[config.mk]
export PLATFORM = ihp-sg13g2
export DESIGN_NAME = pwm_cfg_ctrl
export DESIGN_NICKNAME = d
export VERILOG_FILES = /design/src/rtl/pwm_pkg.sv /design/src/rtl/pwm_duty_ramp.sv /design/src/rtl/pwm_cfg_ctrl.sv
export SDC_FILE = /design/constraint.sdc
export NUM_CORES = 1
export LEC_CHECK = 0
export BUFFER_PORTS_ARGS = -buffer_cell sg13g2_buf_2
export CAP_MARGIN = 30
export CORE_ASPECT_RATIO = 1.1
export CORE_MARGIN = 22
export CORE_UTILIZATION = 40
export DETAILED_ROUTE_END_ITERATION = 8
export GPL_ROUTABILITY_DRIVEN = 0
export GPL_TIMING_DRIVEN = 0
export SYNTH_ARGS = -nofsm -noshare
export SYNTH_HDL_FRONTEND = slang
export SYNTH_HIERARCHICAL = 1
export SYNTH_SLANG_ARGS = --single-unit
[constraint.sdc]
create_clock -name clk_i -period 1.5 [get_ports clk_i]
set_input_delay 0.15 -clock clk_i [delete_from_list [all_inputs] [get_ports clk_i]]
set_output_delay 0.15 -clock clk_i [all_outputs]
set_load 0.02 [all_outputs]
[src/rtl/pwm_pkg.sv]
// Shared types and constants for the PWM configuration controller.
// Build option: define PWM_CFG_RAMP_EN to compile in the duty soft-ramp.
package pwm_pkg;

  localparam int unsigned PwmW = 16;

  typedef logic [PwmW-1:0] pwm_word_t;

`ifdef PWM_CFG_RAMP_EN
  typedef enum logic [1:0] {StIdle, StPending, StRamp} pwm_state_e;
`else
  typedef enum logic [1:0] {StIdle, StPending} pwm_state_e;
`endif

endpackage

[src/rtl/pwm_duty_ramp.sv]
// Saturating duty step: next = min(cur + step, target), sum kept 17 bits wide.
// Only compiled when PWM_CFG_RAMP_EN is defined.
`ifdef PWM_CFG_RAMP_EN
module pwm_duty_ramp
  import pwm_pkg::*;
(
  input  logic [PwmW-1:0] cur_i,
  input  logic [PwmW-1:0] step_i,
  input  logic [PwmW-1:0] target_i,
  output logic [PwmW-1:0] next_o,
  output logic            done_o
);

  logic [PwmW:0] sum;

  // Widened add so a large step cannot wrap past the target.
  always_comb begin
    sum    = {1'b0, cur_i} + {1'b0, step_i};
    next_o = (sum >= {1'b0, target_i}) ? target_i : sum[PwmW-1:0];
    done_o = (next_o == target_i);
  end

endmodule
`endif

[src/rtl/pwm_cfg_ctrl.sv]
// PWM configuration controller: sanitises config requests and hands them to the
// PWM core either immediately (core disabled) or on the next period boundary.
// Build option: PWM_CFG_RAMP_EN adds a duty soft-ramp of RAMP_STEP per period.
module pwm_cfg_ctrl
  import pwm_pkg::*;
#(
  parameter logic [PwmW-1:0] DEFAULT_PERIOD  = 16'd100,
  parameter logic [PwmW-1:0] DEFAULT_DUTY    = 16'd50,
  parameter logic [PwmW-1:0] DEFAULT_DIVISOR = 16'd1,
  parameter logic [PwmW-1:0] RAMP_STEP       = 16'd1
) (
  input  logic            clk_i,
  input  logic            reset_i,
  input  logic            cfg_valid_i,
  output logic            cfg_ready_o,
  input  logic [PwmW-1:0] cfg_period_i,
  input  logic [PwmW-1:0] cfg_duty_i,
  input  logic [PwmW-1:0] cfg_divisor_i,
  input  logic            cfg_enable_i,
  input  logic            period_end_i,
  output logic [PwmW-1:0] period_o,
  output logic [PwmW-1:0] duty_cycle_o,
  output logic [PwmW-1:0] divisor_o,
  output logic            enable_o,
  output logic            busy_o,
  output logic            cfg_err_o
);

  pwm_state_e state_q, state_d;
  pwm_word_t  period_q, period_d, duty_q, duty_d, div_q, div_d;
  pwm_word_t  sh_period_q, sh_period_d, sh_duty_q, sh_duty_d, sh_div_q, sh_div_d;
  logic       enable_q, enable_d, sh_en_q, sh_en_d;
  logic       busy_q, err_q, err_d;

  logic       accept, duty_clamp, div_fix;
  pwm_word_t  san_duty, san_div;

  assign cfg_ready_o = (state_q == StIdle);
  assign accept      = cfg_valid_i & cfg_ready_o;
  assign duty_clamp  = (cfg_duty_i > cfg_period_i);
  assign div_fix     = (cfg_divisor_i == '0);
  assign san_duty    = duty_clamp ? cfg_period_i : cfg_duty_i;
  assign san_div     = div_fix ? pwm_word_t'(1) : cfg_divisor_i;

`ifdef PWM_CFG_RAMP_EN
  pwm_word_t ramp_next;
  logic      ramp_done;

  // Steps from the live duty toward the shadowed target.
  pwm_duty_ramp u_duty_ramp (
    .cur_i   (duty_q),
    .step_i  (RAMP_STEP),
    .target_i(sh_duty_q),
    .next_o  (ramp_next),
    .done_o  (ramp_done)
  );
`else
  logic unused_ramp_step;
  assign unused_ramp_step = ^RAMP_STEP;
`endif

  // Next-state and output-register logic; outputs only move on accept-while-disabled
  // or on a period_end seen outside the accept cycle.
  always_comb begin
    state_d     = state_q;
    period_d    = period_q;
    duty_d      = duty_q;
    div_d       = div_q;
    enable_d    = enable_q;
    sh_period_d = sh_period_q;
    sh_duty_d   = sh_duty_q;
    sh_div_d    = sh_div_q;
    sh_en_d     = sh_en_q;
    err_d       = 1'b0;

    unique case (state_q)
      StIdle: begin
        if (accept) begin
          if (cfg_period_i == '0) begin
            err_d = 1'b1;
          end else begin
            err_d       = duty_clamp | div_fix;
            sh_period_d = cfg_period_i;
            sh_duty_d   = san_duty;
            sh_div_d    = san_div;
            sh_en_d     = cfg_enable_i;
            if (!enable_q) begin
              period_d = cfg_period_i;
              div_d    = san_div;
              enable_d = cfg_enable_i;
              duty_d   = san_duty;
`ifdef PWM_CFG_RAMP_EN
              // Fresh enable starts from zero duty and ramps up.
              if (cfg_enable_i && (san_duty != '0)) begin
                duty_d  = '0;
                state_d = StRamp;
              end
`endif
            end else begin
              state_d = StPending;
            end
          end
        end
      end

      StPending: begin
        if (period_end_i) begin
          period_d = sh_period_q;
          div_d    = sh_div_q;
          enable_d = sh_en_q;
          state_d  = StIdle;
`ifdef PWM_CFG_RAMP_EN
          if (sh_duty_q <= duty_q) begin
            duty_d = sh_duty_q;
          end else begin
            duty_d = ramp_next;
            if (!ramp_done) state_d = StRamp;
          end
`else
          duty_d = sh_duty_q;
`endif
        end
      end

`ifdef PWM_CFG_RAMP_EN
      StRamp: begin
        if (period_end_i) begin
          duty_d = ramp_next;
          if (ramp_done) state_d = StIdle;
        end
      end
`endif

      default: state_d = StIdle;
    endcase
  end

  // State and output registers with synchronous reset to defaults.
  always_ff @(posedge clk_i) begin
    if (reset_i) begin
      state_q     <= StIdle;
      period_q    <= DEFAULT_PERIOD;
      duty_q      <= DEFAULT_DUTY;
      div_q       <= DEFAULT_DIVISOR;
      enable_q    <= 1'b0;
      sh_period_q <= '0;
      sh_duty_q   <= '0;
      sh_div_q    <= '0;
      sh_en_q     <= 1'b0;
      busy_q      <= 1'b0;
      err_q       <= 1'b0;
    end else begin
      state_q     <= state_d;
      period_q    <= period_d;
      duty_q      <= duty_d;
      div_q       <= div_d;
      enable_q    <= enable_d;
      sh_period_q <= sh_period_d;
      sh_duty_q   <= sh_duty_d;
      sh_div_q    <= sh_div_d;
      sh_en_q     <= sh_en_d;
      busy_q      <= (state_d != StIdle);
      err_q       <= err_d;
    end
  end

  assign period_o     = period_q;
  assign duty_cycle_o = duty_q;
  assign divisor_o    = div_q;
  assign enable_o     = enable_q;
  assign busy_o       = busy_q;
  assign cfg_err_o    = err_q;

endmodule

==> Yosys cells after proc, flatten, opt, wreduce, memory -nomap -nowiden <==
Cells that the tools add are included.
{ "totals": {"regBits": 102, "in_bits": 53, "output_inout_bits": 52, "elab_cells": 59} }
{ "op_classes": {"n_lt_le_gt_ge": 1, "eq_ne": 5, "n_mux": 28, "bitwise": 5, "n_reduce_logical": 9} }
{ "op_table": {"columns": ["cell", "count"], "rows": [
  ["16-bit 2-to-1 mux", 14],
  ["16-bit one-hot mux with 2 select lines", 3],
  ["16-bit zero test", 2],
  ["16-bit > comparator", 1],
  ["2-bit 2-to-1 mux", 4],
  ["2-bit inequality test (second input constant)", 3],
  ["1-bit 2-to-1 mux", 5],
  ["5-bit AND reduction", 1],
  ["2-bit one-hot mux with 2 select lines", 1],
  ["4-bit AND reduction", 1],
  ["2-bit nonzero test", 2],
  ["1-bit inverter", 3],
  ["3-bit AND reduction", 1],
  ["3-bit OR reduction", 1],
  ["2-bit by 1-bit == test with 1-bit output (second input constant)", 1],
  ["2-bit zero test", 1],
  ["2-bit by 1-bit inequality test with 1-bit output (second input constant)", 1],
  ["1-bit one-hot mux with 2 select lines", 1],
  ["1-bit AND", 1],
  ["1-bit bitwise OR", 1]
]} }

==> Longest topological paths before layout <==
Gate-level depths: netlist of run 1.
{ "logic_depth": {"depth_word": 6, "depth_mapped": 11} }

==> Worst setup path after synthesis of run 1 <==
Ideal clock, no wire load.
{ "synth_timing": {"path_type": "in2reg", "from": "input port cfg_period_i[7]", "to": "register duty_q[3], in the netlist duty_cycle_o[3]", "arrival_time_ns": 1.251, "t_required_ns": 1.361, "path_slack_ns": 0.110, "cell_stages": 10, "cell_sequence": "buf_2 -> xor2_1 -> nor3_1 -> and3_1 -> a221oi_1 -> buf_2 -> nand2b_2 -> buf_4 -> a221oi_1 -> a221oi_1"} }
{ "synth_via": {"elab_chain_cells": 6} }
{ "synth_lines": {"columns": ["item", "line", "text"], "rows": [
  ["start: declaration", "pwm_cfg_ctrl.sv:16", "input logic [PwmW-1:0] cfg_period_i,"],
  ["16-bit > comparator", "pwm_cfg_ctrl.sv:40", "assign duty_clamp = (cfg_duty_i > cfg_period_i);"],
  ["16-bit 2-to-1 mux", "pwm_cfg_ctrl.sv:42", "assign san_duty = duty_clamp ? cfg_period_i : cfg_duty_i;"],
  ["16-bit 2-to-1 mux", "pwm_cfg_ctrl.sv:87", "if (!enable_q) begin"],
  ["16-bit 2-to-1 mux", "pwm_cfg_ctrl.sv:79", "if (cfg_period_i == '0) begin"],
  ["16-bit 2-to-1 mux", "pwm_cfg_ctrl.sv:78", "if (accept) begin"],
  ["16-bit one-hot mux with 2 select lines", "pwm_cfg_ctrl.sv:76", "unique case (state_q)"],
  ["end signal: assignment", "pwm_cfg_ctrl.sv:155", "duty_q <= duty_d;"],
  ["end: declaration", "pwm_cfg_ctrl.sv:30", "pwm_word_t period_q, period_d, duty_q, duty_d, div_q, div_d;"]
]} }
Several ways; a longest one is shown, not always the timed one. The select of a mux whose other input is x is not followed.
A chain may end at the register's enable or synchronous reset.

==> Worst setup path in the final report of run 1 <==
{ "layout_timing": {"from": "register state_q[0]", "to": "register period_q[1], in the netlist period_o[1]"} }
{ "layout_via": {"elab_chain_cells": 4} }
{ "layout_lines": {"columns": ["item", "line", "text"], "rows": [
  ["start: declaration", "pwm_cfg_ctrl.sv:29", "pwm_state_e state_q, state_d;"],
  ["start signal: assignment", "pwm_cfg_ctrl.sv:141", "state_q <= StIdle;"],
  ["start signal: assignment", "pwm_cfg_ctrl.sv:153", "state_q <= state_d;"],
  ["2-bit zero test", "pwm_cfg_ctrl.sv:38, pwm_cfg_ctrl.sv:76", null],
  ["1-bit AND", "pwm_cfg_ctrl.sv:39", "assign accept = cfg_valid_i & cfg_ready_o;"],
  ["2-bit by 1-bit inequality test with 1-bit output (no line)", null, null],
  ["5-bit AND reduction (no line)", null, null],
  ["end signal: assignment", "pwm_cfg_ctrl.sv:154", "period_q <= period_d;"],
  ["end: declaration", "pwm_cfg_ctrl.sv:30", null]
]} }
Several ways; a longest one is shown, not always the timed one.

==> impl_metrics.py, run 1 <==
metrics = {
    "outcome": {
        "outcome": "complete, but fails checks",
        "violations": "fanout limit",
    },
    "timing": {
        "holdWs_ns": 0.03159,
        "post-route-period-util": 0.9742,
        "drv_fanout": 1,
        "finalHoldViolCount": 0,
        "fin_crit_ns": 1.461,
        "finClkSkew_ns": 0.004546,
        "setup_viol": 0,
        "fmaxAchievable_mhz": 684.3,
        "setup_tns_ns": 0,
        "finalMaxSlewViolations": 0,
        "worst_pin_slew_ns": 0.3010,
        "relSlewSlack": 0.8800,
    },
    "worst_setup_path": {
        "critPathBufInv": 4,
        "cp-startpoint": "state_q[0]",
        "reg2reg_depth": 8,
        "crit_chain": "nor2_2, nand3b_1, buf_2, buf_2, buf_2, buf_2, a221oi_1, nor3_1",
        "cpPeakStageDelay_ns": 0.23,
        "cp_slowest_cell": "a221oi_1",
        "path_common_cell": "buf_2",
        "reg2reg_slack_ns": 0.04,
        "crit_end": "period_o[1]",
        "arrival_ns": 1.64,
        "path_delay_family": "buffers and inverters",
        "cp_data_required_time_ns": 1.68,
        "start_kind": "register",
        "crit_type": "reg2reg",
        "cp.depth": 8,
        "path_max_fanout": 8,
        "regToRegStartpoint": "state_q[0]",
        "worstReg2RegEnd": "period_o[1]",
        "end_kind": "register",
    },
    "die": {
        "initial_core_util": 0.4083,
        "dieArea_um2": 42340,
        "core_region_area_um2": 25630,
        "fp.dieH_um": 213.6,
        "row_count": 44,
        "die-width_um": 198.2,
        "tap_cells": 0,
        "ios": 105,
    },
    "synthesis": {
        "ys_warn_count": 3,
        "synth_seq_area_share": 0.4682,
        "syn_area_um2": 10460,
        "synth_comb_area_leader": "simple AND/OR/NAND/NOR gates",
        "syn_avg_cell_area_um2": 14.82,
        "synth-compound-area-share": 0.1899,
        "synthCells": 706,
        "synth_xor_area_frac": 0.009711,
        "ys.flop_type": "dfrbpq_1",
        "yosys.area_share.simple": 0.2537,
        "ys_ff_latch": 100,
        "synth_mux_area_frac": 0,
        "synth.distinct_cells": 31,
    },
    "route": {
        "initialDrtViolationCount": 400,
        "route.detailed.wl_per_inst_um": 30.13,
        "firstDrtPassIters": 5,
        "totalWireLength_um": 29770,
        "drc": 0,
        "vias": 6074,
        "via_per_inst": 6.148,
        "drtAntennaViolNets": 0,
    },
    "grt": {
        "grt_pass1_wl_um": 43550,
        "track_usage": 0.09363,
        "grt_overflow": 0,
        "antenna_found_initial": 0,
        "grt_pass1_vias": 6017,
        "grt_max_degree": 17,
    },
    "worst_hold_path": {
        "hold_class": "in2reg",
        "hp-start": "cfg_divisor_i[11]",
        "whs_path_depth": 3,
    },
    "place": {
        "dpl.hpwl_um": 23900,
        "placed_cells": 945,
        "portBuffers": 87,
        "place_area_um2": 12360,
    },
    "run": {
        "maxCapViolations": 0,
    },
    "power": {
        "p_leak_nw": 815.9,
        "power_density_nw_per_um2": 549.1,
        "seqPwrFrac": 0.530,
        "clkPwrFrac": 0.332,
        "p_sw_w": 0.001548,
        "swShare": 0.2085,
        "ir_drop_mv": 19.11,
        "p_int_w": 0.005875,
        "combPwrFrac": 0.138,
    },
    "layout": {
        "stdcell_area_um2": 13520,
        "final_cells": 988,
        "fin_util": 0.5275,
        "syn_to_final_growth_pct": 29.20,
        "finalNetCount": 1031,
        "nFillCells": 1539,
        "drive_gt1_frac": 0.1791,
        "antennaDiodeCount": 0,
    },
    "cts": {
        "cts_made_buffers": 17,
        "worstSkewPairLatency_ns": 0.30,
        "htreeDepth": 4,
        "cts_tree": "done",
        "clockBufferDepth": 2,
        "cts-root-buf": "buf_8",
        "clk_pin_slew_ns": 0.03,
        "clock-sinks": 100,
    },
}
## worst min-delay path by stage
stage | to | slack (ns)
finish | sh_div_q[11] | 0.03
CTS | sh_div_q[10] | 0.01
detailed placement | sh_period_q[5] | 0.29
global placement | sh_div_q[11] | 0.29
floorplan | cfg_err_o | 0.25
global route | sh_div_q[4] | 0.02
## final cells by class
class                   count  area, µm²  area share
flip-flops and latches    100       4901      0.3625
clock inverters            12      65.32    0.004832
inverters                  33      183.3     0.01356
tie cells                 100      725.8     0.05368
plain buffers              74      671.3     0.04966
multi-input cells         498       4808      0.3557
repair buffers            154       1415      0.1047
clock buffers              17      749.3     0.05543
## layout by cell type (no fill, tap or decap), types with 43 or more instances in the layout
cell type    n
buf_1       83
nor3_1      49
dfrbpq_1    99
nand2_1     75
a221oi_1    66
nor2_1      82
buf_2      124
o21ai_1     49
a21oi_1     53
inv_1       43
tiehi      100
## power by group through the flow
stage	sequential (W)	clock, W	combinational [W]
final	0.00393	0.00247	0.00102
after global routing	0.00395	0.00260	0.00112
after CTS	0.00394	0.00250	0.000988
after detailed placement	0.00397	0	0.000962
after global placement	0.00396	0	0.000911
after floorplan	0.00402	0	0.000499
## routing by layer
metal | vias to the layer above | wire length (µm) | GRT usage
Metal2 | 2789 | 14570 | 0.2321
Metal5 | - | 10 | 0
Metal4 | 4 | 2015 | 0.004340
Metal3 | 264 | 13180 | 0.1482
Metal1 | 3017 | - | -
## flip-flops by register name, indices dropped and copies added (netlist names)
register and count:
divisor_o 16, duty_cycle_o 16, period_o 16, sh_div_q 16, sh_duty_q 16, sh_period_q 16
cfg_err_o 1, enable_o 1, sh_en_q 1, state_q 1
## worst register-to-register path, stage by stage, from the launching register on
cell and delay, ns:
dfrbpq_2 0.21, nor2_2 0.12, nand3b_1 0.19, buf_2 0.13
buf_2 0.13, buf_2 0.13, buf_2 0.14, a221oi_1 0.23
nor3_1 0.08
## synth_stat cells, types with 2 or more instances
library cell  instances  share of area
xor2_1                5         0.0069
buf_4                 2         0.0028
xnor2_1               2         0.0028
nand4_1               4         0.0042
inv_1                32          0.017
nand3b_1              3         0.0036
buf_2                27          0.023
o21ai_1              49          0.042
nor3_1               50          0.043
nand3_1               6         0.0052
buf_1                43          0.030
nor2b_1              25          0.022
a21o_1                3         0.0036
a221oi_1             66          0.092
nand2b_1             26          0.023
a22oi_1               6         0.0062
nor4_1               19          0.020
and4_1                2         0.0028
dfrbpq_1            100           0.47
and2_1               13          0.011
nand2_1              76          0.053
buf_8                 2         0.0045
a21oi_1              53          0.046
nor2_1               84          0.058
and3_1                2         0.0024
## logic make-up (layout without fill, tap and decap cells)
family / count (synthesis) / after routing
buffers and inverters: 107 / 290
xor gates and xnor gates: 7 / 7
AOI/OAI and AO/OA: 177 / 177
and+or+nand+nor: 314 / 314
DFF: 100 / 100
other: 1 / 100
## per-stage QoR
| stage | setup WS (ns) | power (W) |
|---|---|---|
| 2_1_floorplan | 0.1098 | 0.004524 |
| 6_report | 0.03871 | 0.007423 |
| 5_1_grt | -0.003441 | 0.007672 |
| 3_3_place_gp | -0.2506 | 0.004870 |
| 3_5_place_dp | -0.6899 | 0.004928 |
| 4_1_cts | 0.006459 | 0.007425 |
## repair_timing
item | 4_1_cts | 5_1_grt
pin swaps | 9 | 18
setup buffers | 8 | 6
endpoints found under the setup margin | 62 | 76
hold buffers | 0 | 0
gates resized for setup | 27 | 27
cloned | 0 | 0
(Power assumes the default switching activity.)
==> run 2, diff against run 1 <==
Settings changed: CELL_PAD_IN_SITES_DETAIL_PLACEMENT from default to 1, CELL_PAD_IN_SITES_GLOBAL_PLACEMENT from default to 1, PLACE_DENSITY_LB_ADDON from default to 0.1.
==> run 2 against run 1 <==
Net effect:
- the run ends with fanout limit, setup timing unresolved
- flip-flop and latch count did not move
- wire length rose by 14%
- clock power barely moved
==> impl_metrics.py, run 2 (synthesis results as in run 1) <==
metrics = {
    "outcome": {
        "outcome": "complete, but fails checks",
        "violations": "fanout limit, setup timing",
    },
    "cts": {
        "cts-root-buf": "buf_8",
        "worstSkewPairLatency_ns": 0.31,
        "htreeDepth": 4,
        "cts_tree": "done",
        "clock-sinks": 100,
        "clockBufferDepth": 2,
        "hold_buffers": 0,
        "clk_pin_slew_ns": 0.03,
        "cts_made_buffers": 17,
    },
    "die": {
        "row_count": 44,
        "core_region_area_um2": 25630,
        "dieArea_um2": 42340,
        "die-width_um": 198.2,
        "tap_cells": 0,
        "fp.dieH_um": 213.6,
        "initial_core_util": 0.4083,
        "ios": 105,
    },
    "layout": {
        "finalNetCount": 1040,
        "final_common_cell": "buf_2",
        "drive_gt1_frac": 0.1836,
        "antennaDiodeCount": 0,
        "multi_input_area_um2": 4801,
        "syn_to_final_growth_pct": 30.14,
        "nFillCells": 1854,
        "seqCellArea_um2": 4901,
        "layout_common_cells": "buf_2, tiehi, dfrbpq_1",
    },
    "power": {
        "seqPwrFrac": 0.525,
        "combPwrFrac": 0.143,
        "p_sw_w": 0.001609,
        "power_density_nw_per_um2": 550.6,
        "swShare": 0.2146,
        "p_int_w": 0.005888,
        "ir_drop_mv": 8.054,
        "total_power_w": 0.007498,
        "clkPwrFrac": 0.331,
        "p_leak_nw": 716.4,
    },
    "worst_setup_path": {
        "end_kind": "register",
        "path_max_fanout": 8,
        "crit_type": "in2reg",
        "start_kind": "input port",
        "arrival_ns": 1.68,
        "cp_data_required_time_ns": 1.66,
    },
    "grt": {
        "grt_max_degree": 17,
        "antenna_found_initial": 0,
        "track_usage": 0.1055,
        "grt_pass1_wl_um": 48780,
        "grt_pass1_vias": 6350,
        "grt_overflow": 0,
    },
    "timing": {
        "fmaxAchievable_mhz": 657.9,
        "drv_fanout": 1,
        "worst_pin_slew_ns": 0.2951,
        "finalHoldViolCount": 0,
        "relSlewSlack": 0.8823,
        "layout_setup_ws_ns": -0.02010,
        "fin_crit_ns": 1.520,
        "finClkSkew_ns": 0.002147,
        "setup_viol": 2,
        "holdWs_ns": 0.02884,
        "finalMaxSlewViolations": 0,
        "post-route-period-util": 1.013,
    },
    "route": {
        "via_per_inst": 6.325,
        "initialDrtViolationCount": 440,
        "drc": 0,
        "firstDrtPassIters": 5,
        "vias": 6306,
        "route.detailed.wl_per_inst_um": 34.16,
        "totalWireLength_um": 34060,
        "drtAntennaViolNets": 0,
    },
    "place": {
        "dpl.hpwl_um": 26890,
        "portBuffers": 87,
    },
    "run": {
        "maxCapViolations": 0,
    },
    "worst_hold_path": {
        "hold_class": "in2reg",
    },
}
[run 2: layer usage]
metal	share of wire	global-route usage	wire length, µm
Metal5	0.0016	0	54
Metal3	0.41	0.1538	13890
Metal4	0.057	0.005187	1934
Metal2	0.53	0.2782	18180
[run 2: worst paths after layout]
path                                startpoint               to  slack, ns  depth (start not counted)
worst max-delay path            cfg_duty_i[14]  duty_cycle_o[3]      -0.02                         15
worst min-delay path              cfg_enable_i          sh_en_q       0.03                          3
worst max register to register      state_q[0]      period_o[8]       0.04                          9
worst min register to register  sh_period_q[2]   sh_period_q[2]       0.30                          2
[run 2: critical path, cell delays in order]
cell and delay [ns]:
buf_2 0.08, nand2b_1 0.08, nand4_1 0.17, buf_1 0.12, buf_1 0.07, buf_1 0.07
nand2b_1 0.10, o21ai_1 0.13, buf_2 0.13, buf_8 0.09, buf_8 0.07, buf_8 0.08
a221oi_1 0.09, buf_2 0.12, a221oi_1 0.15
[run 2: area by class of cell]
type	instances	share of cell area
Sequential cell	100	0.3599
Multi-Input combinational cell	498	0.3526
Timing Repair Buffer	163	0.1113
Clock buffer	17	0.05503
Tie cell	100	0.05330
Buffer	74	0.04983
Inverter	33	0.01332
Clock inverter	12	0.004797
[run 2: timing repair]
| item | CTS | global route |
|---|---|---|
| gates cloned | 0 | 0 |
| resized for setup | 31 | 34 |
| endpoints found under the hold margin | 0 | 0 |
| endpoints found under the setup margin | 64 | 94 |
| setup buffers | 13 | 10 |
| pin swaps | 13 | 15 |
[run 2: metrics by stage]
stage / setup TNS [ns] / util / setup slack [ns] / cell area, µm² / cells
6_report: -0.02947 / 0.5314 / -0.02010 / 13620 / 997
5_1_grt: -1.595 / 0.5314 / -0.1390 / 13620 / 997
4_1_cts: 0 / 0.5210 / 0.001413 / 13350 / 987
3_5_place_dp: -37.13 / 0.4822 / -0.6848 / 12360 / 945
3_3_place_gp: -15.58 / 0.4671 / -0.3120 / 11970 / 892
2_1_floorplan: 0 / - / 0.1098 / 11180 / 805
[run 2: power groups by stage]
stage          clock network (W)  logic [W]  registers (W)
2_1_floorplan                  0   0.000499        0.00402
3_3_place_gp                   0   0.000912        0.00396
3_5_place_dp                   0   0.000989        0.00397
4_1_cts                  0.00252    0.00102        0.00394
5_1_grt                  0.00261    0.00118        0.00395
6_report                 0.00248    0.00108        0.00394
